--- src/rtl/toggle_rx_pkg.sv ---
// Shared definitions for the two-phase toggle receiver: FSM state encoding
// and default data/counter widths.
package toggle_rx_pkg;

  typedef logic [0:0] state_t;

  localparam state_t IDLE = 1'b0;
  localparam state_t BUSY = 1'b1;

  localparam int DEF_WIDTH = 8;
  localparam int DEF_CNT_W = 16;

endpackage

--- src/rtl/toggle_det.sv ---
// Two-phase level-change detector: registers the incoming toggle line and
// flags any cycle where the live level differs from the registered one.
module toggle_det (
  input  logic clk,
  input  logic res,
  input  logic t_in,
  output logic evt
);

  logic t_reg;

  // Loads the live level even in reset so a line already high at release
  // is not mistaken for a request.
  always_ff @(posedge clk) begin
    t_reg <= t_in;
  end

  assign evt = t_in ^ t_reg;

endmodule

--- src/rtl/toggle_rx.sv ---
// Two-phase handshake receiver: captures one word per req_t toggle, presents
// it with valid/ready, and acknowledges consumption by toggling ack_t.
module toggle_rx
  import toggle_rx_pkg::*;
#(
  parameter int WIDTH = DEF_WIDTH,
  parameter int CNT_W = DEF_CNT_W
) (
  input  logic             clk,
  input  logic             res,
  input  logic             req_t,
  input  logic [WIDTH-1:0] din,
  input  logic             ready,
  output logic             ack_t,
  output logic [WIDTH-1:0] dout,
  output logic             valid,
  output logic             err,
  output logic [CNT_W-1:0] evt_cnt
);

  logic             evt;
  logic             load;
  state_t           state_reg, state_next;
  logic             ack_reg, ack_next;
  logic             err_reg, err_next;
  logic [CNT_W-1:0] cnt_reg, cnt_next;
  logic [WIDTH-1:0] dout_reg;

  toggle_det u_det (
    .clk  (clk),
    .res  (res),
    .t_in (req_t),
    .evt  (evt)
  );

  always_comb begin
    state_next = state_reg;
    ack_next   = ack_reg;
    err_next   = err_reg;
    cnt_next   = cnt_reg;
    load       = 1'b0;
    case (state_reg)
      IDLE: begin
        if (evt) begin
          load       = 1'b1;
          cnt_next   = cnt_reg + 1'b1;
          state_next = BUSY;
        end
      end
      BUSY: begin
        // A toggle while a word is still held is dropped, not queued.
        if (evt) begin
          err_next = 1'b1;
        end
        if (ready) begin
          ack_next   = ~ack_reg;
          state_next = IDLE;
        end
      end
      default: state_next = IDLE;
    endcase
  end

  always_ff @(posedge clk) begin
    if (!res) begin
      state_reg <= IDLE;
      ack_reg   <= 1'b0;
      err_reg   <= 1'b0;
      cnt_reg   <= '0;
    end else begin
      state_reg <= state_next;
      ack_reg   <= ack_next;
      err_reg   <= err_next;
      cnt_reg   <= cnt_next;
    end
  end

  generate
    for (genvar gi = 0; gi < WIDTH; gi++) begin : g_dout
      always_ff @(posedge clk) begin
        if (!res) begin
          dout_reg[gi] <= 1'b0;
        end else if (load) begin
          dout_reg[gi] <= din[gi];
        end
      end
    end
  endgenerate

  assign ack_t   = ack_reg;
  assign dout    = dout_reg;
  assign valid   = (state_reg == BUSY);
  assign err     = err_reg;
  assign evt_cnt = cnt_reg;

endmodule

--- config.mk ---
export PLATFORM = asap7
export DESIGN_NAME = toggle_rx
export DESIGN_NICKNAME = d
export VERILOG_FILES = /design/src/rtl/toggle_rx_pkg.sv /design/src/rtl/toggle_det.sv /design/src/rtl/toggle_rx.sv
export SDC_FILE = /design/constraint.sdc
export NUM_CORES = 1
export LEC_CHECK = 0
export ABC_AREA = 1
export BUFFER_PORTS_ARGS = -buffer_cell BUFx2_ASAP7_75t_R
export CAP_MARGIN = 40
export CELL_PAD_IN_SITES_DETAIL_PLACEMENT = 0
export CELL_PAD_IN_SITES_GLOBAL_PLACEMENT = 1
export CORE_MARGIN = 1.5
export CORE_UTILIZATION = 46
export CORNER = TC
export CTS_BUF_LIST = BUFx4_ASAP7_75t_R
export CTS_CLUSTER_SIZE = 14
export DETAILED_ROUTE_END_ITERATION = 8
export PLACE_DENSITY_LB_ADDON = 0.05
export SKIP_CTS_REPAIR_TIMING = 1
export SYNTH_ARGS = -nofsm -noshare
export SYNTH_HDL_FRONTEND = slang
export SYNTH_HIERARCHICAL = 1
export SYNTH_MINIMUM_KEEP_SIZE = 0
export SYNTH_SLANG_ARGS = --single-unit
--- constraint.sdc ---
# times in ps, capacitances in fF
create_clock -name clk -period 610 [get_ports clk]
set_clock_uncertainty 15 [all_clocks]
set_input_delay 91.5 -clock clk [delete_from_list [all_inputs] [get_ports clk]]
set_output_delay 91.5 -clock clk [all_outputs]
set_load 0.5 [all_outputs]
### Word level (Yosys, flattened, before mapping)

Index checks and enable logic that the tools add are counted.

| word-level totals | value |
|---|---|
| register bits | 28 |
| input port bits | 12 |
| output and inout port bits | 27 |
| word-level logic and storage cells | 24 |

| cells by class | value |
|---|---|
| add/subtract/negate cells | 1 |
| multiplexer cells | 4 |
| bitwise operators | 3 |
| reductions and logical operators | 3 |

Operators with widths:

| operator | count |
|---|---|
| 16-bit by 1-bit adder with 16-bit output, second input constant | 1 |
| 2-bit AND reduction | 3 |
| 1-bit 2-to-1 mux | 3 |
| 1-bit inverter | 2 |
| 1-bit case mux with 2 select lines | 1 |
| 1-bit XOR | 1 |

### Depth between registers and ports, before layout

Gate-level depths: netlist of run 1.

| logic depth | value |
|---|---|
| word-level depth | 3 |
| mapped depth | 8 |
| depth with buffers taken out | 7 |

### Hierarchy

The synthesis of run 1 kept the hierarchy.

By module, submodules not included:

| module | times used | cells an instance | area each (µm²) | seq. area each (µm²) |
|---|---|---|---|---|
| toggle_rx | 1 | 158 | 19.639 | 7.873 |
| toggle_det | 1 | 2 | 0.467 | 0.292 |

### Worst setup path before layout of run 1

OpenSTA, ideal clock, no wires.

| timing | value |
|---|---|
| path type | in2reg |
| start | input port req_t |
| end | register cnt_reg[8], in the netlist evt_cnt[8] |
| setup time | 20.2 ps |
| arrival time | 240.1 ps |
| required time | 574.8 ps |
| path slack | 334.7 ps |
| cell stages on the path | 8 |
| path buffers | 1 |
| cell sequence | XNOR2x1 > AND2x4 > INVx3 > BUFx6f > NOR2x1 > NAND2x1 > NAND2x1 > AND3x2 |

| between the ends | value |
|---|---|
| cells in the longest elaborated chain, start to end | 2 |

Ends and longest elaborated chain:

| item | line | text |
|---|---|---|
| from (decl) | toggle_rx.sv:11 | `input logic req_t,` |
| 1-bit XOR | toggle_det.sv:18 | `assign evt = t_in ^ t_reg;` |
| 2-bit AND reduction (no source line) | -- |  |
| to (signal assigned) | toggle_rx.sv:74 | `cnt_reg <= cnt_next;` |
| to (decl) | toggle_rx.sv:26 | `logic [CNT_W-1:0] cnt_reg, cnt_next;` |

No other way between the ends.
A chain may end at the register's enable or synchronous reset.

### Worst setup path after layout of run 1

| timing | value |
|---|---|
| start | register cnt_reg[9], in the netlist evt_cnt[9] |
| end | output port evt_cnt[9] |

RTL lines:

| item | line | text |
|---|---|---|
| to (decl) | toggle_rx.sv:18 | `output logic [CNT_W-1:0] evt_cnt` |

No word-level cell between the ends.

==> impl_metrics.ini, run 1 <==
[timing]
fmax_mhz = 3520
fin_setup_tns_ps = 0
worstMarginPinSlew_ps = 112
rsz0062_at_grt = no
relSlewSlack_pct = 65.1
setup_viol_count_final = 0
period_minus_slack_ps = 284
drv_slew = 0
fin_crit_sh_pct = 46.6
finalHoldViolCount = 0
fin_ws_ps = 326

[global_route]
grt_pass1_vias = 1316
grt_usage_pct = 5.01
grt_pass1_wl_um = 585
grt_max_degree = 25
gr-total-overflow = 0

[cells_and_area]
fillerInstances = 246
post-route-util_pct = 56.9
area_delta_synth_final_pct = 20.7
largest_reg_flops = 16
layout.nets = 211
antenna_cells = 0
seq_area_um2 = 8.16
multi_input_area_um2 = 9.89
fin_cells = 246
drive_gt1_share_pct = 42.4

[run_status]
status = finished, final reports clean

[logic_synthesis]
synth_commonest_cells = INVx1, DFFHQNx1, OA21x2
yosysMostFrequentCell = INVx1
syn_area_per_cell_um2 = 0.126
async_reset_ff_share_pct = 0
yosysTopAreaCell = DFFHQNx1
yosys_most_used_dff = DFFHQNx1
synth_fp_nets = 172
syn-cell-area_um2 = 20.1
ys_top_cells_by_area = DFFHQNx1, OA21x2, INVx1
ys_ff_latch = 28
synth.distinct_cells = 25
seq_area_frac_synth_pct = 40.6
synth_top_area_share_pct = 40.6
synth_cells = 160
yosysWarnings = 33

[clocking]
cts_tree = built
clock_sinks = 28
clk_latency_ps = 55
ctsHtreeMaxLevel = 1
cts_made_buffers = 3
clockBufferDepth = 2
clockRootBuffer = BUFx4
cts.clk_slew.worst_paths_ps = 28

[power]
p_per_area_nw_per_um2 = 4210
p_leak_nw = 20.7
power.total_mw = 0.102
vdd_ir_drop_max_v = 0.00112

[critical_path]
cp-end-kind = output port
critPathMaxStageDelay_ps = 76
path_cells = INVx1, BUFx2
cp.required_ps = 503
worstSetupPathType = reg -> out
path_delay_family = flip-flops
critPathBufInv = 2
critPathLaunchType = register
critPathMaxFanout = 4
crit_arrival_ps = 178
slowest_stage = DFFHQNx1

[worst_hold_path]
min_path_type = in -> reg

[placement]
place.detailed.hpwl_um = 288
placedCellCount = 242
place_ws_ps = 294
gp_routability_congestion = 0.502
portBuffers = 38

[drt]
routedWlPerCell_um = 1.42
wl_m2_um = 134
initialDrtViolationCount = 27
wirelength_um = 349
num_vias = 1336
ant_nets = 0
via_per_inst = 5.43
wl_m4_um = 28
drc = 0
dr.pass1.iters = 2
route.m3.wl_um = 168

[die]
chipHeight_um = 9.61
core_area_um2 = 42.7
dieArea_um2 = 92.4
rows = 24
io_pins = 39
start_util_pct = 47.1
chipWidth_um = 9.61

[job]
cap_viol_max_count = 0
## placed cells by master (no fill, tap or decap), drive strengths merged
master	count
AND2	7
AND3	5
AND4	1
AO21	5
AOI21	5
AOI211	1
BUF	41
DFFHQN	28
INV	37
NAND2	15
NAND3	4
NOR2	19
NOR3	1
OA21	18
OA211	2
OAI21	7
OR3	1
XNOR2	1
## routing by layer
layer | track usage, % | part of all wire [%] | up-vias
M3 | 9.71 | 48 | 66
M1 | - | - | 568
M6 | 0 | 0 | 0
M7 | 0 | 0 | -
M2 | 10.5 | 38 | 674
M5 | 1.93 | 4.9 | 0
M4 | 2.31 | 8.0 | 28
## layout make-up
type | count | share of cell area [%]
multi-input combinational | 92 | 40.7
sequential | 28 | 33.6
timing repair buffer | 38 | 11.4
inverter | 36 | 6.97
tap | 48 | 5.77
clock buffer | 3 | 1.26
clock inverter | 1 | 0.240
## stage by stage
stage	instance area, um2	hold WS, ps
4_1_cts	24.3	23.3
6_report	24.3	24.0
5_1_grt	24.3	21.3
3_5_place_dp	23.9	44.0
2_1_floorplan	20.1	42.5
3_3_place_gp	23.9	43.8
## where the power goes
part | switching [mW] | internal, mW
clock | 0.0159 | 0.00944
sequential | 0.00146 | 0.0579
combinational | 0.00840 | 0.00918
total | 0.0258 | 0.0765
## worst paths after layout
path / start / end / slack (ps) / cells after the start
max: evt_cnt[9]$_SDFFE_PN0P_ / evt_cnt[9] / 326 / 2
min: req_t / u_det/t_reg$_DFF_P_ / 24 / 1
max reg2reg: u_det/t_reg$_DFF_P_ / evt_cnt[14]$_SDFFE_PN0P_ / 348 / 7
min reg2reg: evt_cnt[6]$_SDFFE_PN0P_ / evt_cnt[6]$_SDFFE_PN0P_ / 43 / 1
## cell families after synthesis
| family | share of synthesized area [%] |
|---|---|
| AND/OR/NAND/NOR | 28.0 |
| buffers and inverters | 10.2 |
| AO/OA/AOI/OAI | 20.3 |
| flip-flops | 40.6 |
| XOR/XNOR | 0.870 |
Note: power is estimated with default switching activity, not from simulation.
==> run 2, diff against run 1 <==
--- a/config.mk
+++ b/config.mk
@@ -11,7 +11,7 @@
 export CELL_PAD_IN_SITES_DETAIL_PLACEMENT = 0
 export CELL_PAD_IN_SITES_GLOBAL_PLACEMENT = 1
 export CORE_MARGIN = 1.5
-export CORE_UTILIZATION = 46
+export CORE_UTILIZATION = 38
 export CORNER = TC
 export CTS_BUF_LIST = BUFx4_ASAP7_75t_R
 export CTS_CLUSTER_SIZE = 14
==> constraint.sdc (replaced) <==
# times in ps, capacitances in fF
create_clock -name clk -period 250 [get_ports clk]
set_clock_uncertainty 15 [all_clocks]
set_input_delay 37.5 -clock clk [delete_from_list [all_inputs] [get_ports clk]]
set_output_delay 37.5 -clock clk [all_outputs]
set_load 0.5 [all_outputs]
==> run 2 against run 1 <==
Compared with the run above: clock-buffer cell count is the same; register-to-register slack lost 330 ps; non-clock buffer count increased by 16; global-route usage is 0.70 points lower; die area up 14%; wire length increased by 4.6%; hold slack got worse by 20 ps; largest cell class unchanged.
==> impl_metrics.ini, run 2 (same netlist as run 1, synthesis figures left out) <==
[die]
rows = 26
chipHeight_um = 10.3
core_area_um2 = 50.8
io_pins = 39
dieArea_um2 = 106
start_util_pct = 39.6
chipWidth_um = 10.3

[drt]
initialDrtViolationCount = 19
wl_m4_um = 19
via_per_inst = 5.22
drc = 0
routedWlPerCell_um = 1.37
num_vias = 1389
wirelength_um = 365
wl_m2_um = 159
dr.pass1.iters = 2
route.m3.wl_um = 169
ant_nets = 0

[clocking]
clk_latency_ps = 55
clockRootBuffer = BUFx4
cts.clk_slew.worst_paths_ps = 29
clockBufferDepth = 2
cts_made_buffers = 3
ctsHtreeMaxLevel = 1
clock_sinks = 28
cts_tree = built

[cells_and_area]
area_delta_synth_final_pct = 27.5
mostFrequentLayoutCells = BUFx2, INVx1, DFFHQNx1, OA21x2
layout.nets = 227
drive_gt1_share_pct = 46.7
largest_reg_flops = 16
antenna_cells = 0
fillerInstances = 296
fin_cells = 266
layout_commonest_cell = BUFx2

[timing]
period_minus_slack_ps = 237
fin_crit_sh_pct = 94.7
finalHoldViolCount = 0
rsz0062_at_grt = no
worstMarginPinSlew_ps = 64.1
fin_setup_tns_ps = 0
relSlewSlack_pct = 80.0
setup_viol_count_final = 0
drv_slew = 0
fmax_mhz = 4220

[global_route]
grt_usage_pct = 4.31
grt_max_degree = 18
grt_pass1_vias = 1369
grt_pass1_wl_um = 604
gr-total-overflow = 0

[worst_hold_path]
worstHoldStart = din[3]
hold-path-endpoint = dout[3]$_SDFFE_PN0P_
min_path_type = in -> reg
hold_depth = 3

[critical_path]
r2r_start = u_det/t_reg$_DFF_P_
reg2reg_slack_ps = 14
worstSetupPathType = reg -> out
reg2reg_depth = 7
critPathLaunchType = register
cp-end-kind = output port
crit_arrival_ps = 184
cp.required_ps = 198
critPathMaxFanout = 3
r2r-end = evt_cnt[14]$_SDFFE_PN0P_

[placement]
portBuffers = 38
place.detailed.hpwl_um = 299
gp_routability_congestion = 0.496
placedCellCount = 251

[run_status]
status = finished, final reports clean

[power]
p_leak_nw = 22.1
p_per_area_nw_per_um2 = 9970
vdd_ir_drop_max_v = 0.00230

[job]
cap_viol_max_count = 0
[run 2: cell types whose count changed in the layout (fill, tap and decap cells not counted)]
cell / before / now
BUFx3: 0 / 5
BUFx2: 38 / 49
[run 2: critical path, cell delays in order (launching register included)]
cell and delay, ps:
DFFHQNx1 66, BUFx3 29, INVx1 13, BUFx2 20
[run 2: routing by layer]
metal	part of all wire, %	vias up	GRT usage [%]
M6	0	0	0
M1	-	600	-
M3	46	52	8.51
M2	44	713	8.90
M4	5.2	24	1.71
M7	0	-	0
M5	4.4	0	1.85
[run 2: final cells by class]
type                    count  area [um2]  share of cell area, %
repair buffers             54        4.01                   15.6
clock buffers               3       0.306                   1.19
multi-input cells          92        9.89                   38.6
well taps                  52        1.52                   5.92
flip-flops and latches     28        8.16                   31.9
inverters                  36        1.69                   6.60
clock inverters             1      0.0583                  0.228
[run 2: stage by stage]
step	setup slack, ps	hold WS [ps]	power, mW	utilization, %	instance area (um2)
2_1_floorplan	9.14	11.9	0.182	-	20.1
3_3_place_gp	14.8	32.2	0.196	48.2	24.5
3_5_place_dp	12.6	32.6	0.196	48.2	24.5
4_1_cts	12.4	-31.1	0.255	48.9	24.8
5_1_grt	6.17	1.66	0.264	50.5	25.6
6_report	13.2	3.68	0.255	50.5	25.6
[run 2: how the worst max path moves through the flow]
stage | from | to | slack, ps | cells after the start
floorplan | u_det/t_reg$_DFF_P_ | evt_cnt[8]$_SDFFE_PN0P_ | 9 | 8
global placement | req_t | evt_cnt[14]$_SDFFE_PN0P_ | 15 | 8
detailed placement | req_t | evt_cnt[14]$_SDFFE_PN0P_ | 13 | 8
CTS | evt_cnt[9]$_SDFFE_PN0P_ | evt_cnt[9] | 12 | 3
global route | evt_cnt[9]$_SDFFE_PN0P_ | evt_cnt[9] | 6 | 3
finish | evt_cnt[9]$_SDFFE_PN0P_ | evt_cnt[9] | 13 | 3
[run 2: power by group]
| part | switching, mW | internal (mW) | leakage (nW) |
|---|---|---|---|
| Sequential | 0.00349 | 0.141 | 6.23 |
| Combinational | 0.0217 | 0.0263 | 15.5 |
| Clock | 0.0397 | 0.0231 | 0.409 |
| Total | 0.0649 | 0.191 | 22.1 |
==> run 3, diff against run 2 <==
--- a/config.mk
+++ b/config.mk
@@ -6,7 +6,7 @@
 export NUM_CORES = 1
 export LEC_CHECK = 0
 export ABC_AREA = 1
-export BUFFER_PORTS_ARGS = -buffer_cell BUFx2_ASAP7_75t_R
+export BUFFER_PORTS_ARGS = -buffer_cell BUFx4_ASAP7_75t_R
 export CAP_MARGIN = 40
 export CELL_PAD_IN_SITES_DETAIL_PLACEMENT = 0
 export CELL_PAD_IN_SITES_GLOBAL_PLACEMENT = 1
==> run 3 against run 2 <==
Compared with the run above: sequential power about the same; clock-buffer cell count unchanged; worst setup slack worse by 4.0 ps; core utilization grew 1.9 points; critical path type unchanged; highest routed layer unchanged.
==> impl_metrics.ini, run 3 (same netlist as run 1, synthesis figures left out) <==
[run_status]
status = finished, final reports clean

[timing]
fmax_mhz = 4150
relSlewSlack_pct = 80.5
period_minus_slack_ps = 241
setup_viol_count_final = 0
rsz0062_at_grt = no
fin_setup_tns_ps = 0
worst_hold_slack_ps = 7.42
finalHoldViolCount = 0
worstMarginPinSlew_ps = 62.4
fin_ws_ps = 9.24
drv_slew = 0
fin_crit_sh_pct = 96.3

[clocking]
cts_made_buffers = 3
clock_sinks = 28
ctsHtreeMaxLevel = 1
clk_latency_ps = 55
cts.clk_slew.worst_paths_ps = 29
cts_tree = built
clockRootBuffer = BUFx4
clockBufferDepth = 2

[job]
cap_viol_max_count = 0

[cells_and_area]
largest_reg_flops = 16
layout_commonest_cell = BUFx4
area_delta_synth_final_pct = 32.3
seq_area_um2 = 8.16
mostFrequentLayoutCells = BUFx4, INVx1, DFFHQNx1, OA21x2
multi_input_area_um2 = 9.89
layout.nets = 225
drive_gt1_share_pct = 46.2
final_cell_area_um2 = 26.6
antenna_cells = 0
fillerInstances = 275

[power]
p_per_area_nw_per_um2 = 9850
sequentialPowerShare_pct = 55.2
power_switching_share_pct = 25.0
p_leak_nw = 24.8
clkPwrFrac_pct = 24.6
power_frac_comb_pct = 20.2
vdd_ir_drop_max_v = 0.00246
switching_power_mw = 0.0655
power.internal_mw = 0.196

[critical_path]
cp-end-kind = output port
critPathLaunchType = register
cp.required_ps = 198
reg2reg_slack_ps = 14
worstSetupPathType = reg -> out
critPathMaxFanout = 3
crit_arrival_ps = 188

[die]
dieArea_um2 = 106
chipHeight_um = 10.3
io_pins = 39
start_util_pct = 39.6
rows = 26
core_area_um2 = 50.8
chipWidth_um = 10.3

[drt]
ant_nets = 0
drc = 0
wl_m4_um = 23
wirelength_um = 360
dr.pass1.iters = 2
route.m3.wl_um = 170
highest_layer = M5
wl_m2_um = 152
initialDrtViolationCount = 19
via_per_inst = 5.27
num_vias = 1392
routedWlPerCell_um = 1.36

[placement]
dpl_cell_area_um2 = 25.5
portBuffers = 38
place.detailed.hpwl_um = 285
place_ws_ps = 8.31
gp_routability_congestion = 0.496

[global_route]
grt_pass1_wl_um = 617
gr-total-overflow = 0
grt_pass1_vias = 1341
grt_max_degree = 25
grt_usage_pct = 4.32

[worst_hold_path]
min_path_type = in -> reg
-- run 3: cell count changes in the layout (fill, tap and decap cells not counted), sizes merged --
| cell | before | now |
|---|---|---|
| BUF | 57 | 55 |
-- run 3: critical path, cell delays in order, from the launching register on --
cell and delay, ps:
DFFHQNx1 65, BUFx3 29, INVx1 13, BUFx4 25
-- run 3: area by class of cell --
type	count	share of cell area [%]
Multi-Input combinational cell	92	37.2
Sequential cell	28	30.7
Timing Repair Buffer	52	18.6
Inverter	36	6.36
Tap cell	52	5.70
Clock buffer	3	1.15
Clock inverter	1	0.274
-- run 3: per-stage QoR --
stage	util [%]	total power, mW	instances
after floorplan	-	0.182	160
after global placement	50.2	0.201	250
after detailed placement	50.2	0.201	250
after CTS	50.9	0.262	254
after global routing	52.4	0.270	264
final	52.4	0.262	264
-- run 3: path summary, 6_finish.rpt --
kind / start / endpoint / depth (start not counted)
setup / recovery: evt_cnt[9]$_SDFFE_PN0P_ / evt_cnt[9] / 3
hold / removal: ready / ack_t$_SDFFE_PN0P_ / 3
setup reg to reg: u_det/t_reg$_DFF_P_ / evt_cnt[14]$_SDFFE_PN0P_ / 7
hold reg to reg: evt_cnt[6]$_SDFFE_PN0P_ / evt_cnt[6]$_SDFFE_PN0P_ / 1
-- run 3: power by group through the flow --
stage / clock network [mW] / registers [mW] / logic [mW]
after floorplan: 0 / 0.150 / 0.0323
final: 0.0643 / 0.145 / 0.0530
after global routing: 0.0690 / 0.145 / 0.0563
after CTS: 0.0666 / 0.145 / 0.0512
after global placement: 0 / 0.150 / 0.0506
after detailed placement: 0 / 0.150 / 0.0510
-- run 3: metal layers --
| metal | global-route usage, % | vias to the layer above |
|---|---|---|
| M1 | - | 596 |
| M5 | 1.38 | 0 |
| M2 | 9.43 | 713 |
| M6 | 0 | 0 |
| M4 | 1.56 | 24 |
| M7 | 0 | - |
| M3 | 8.57 | 59 |
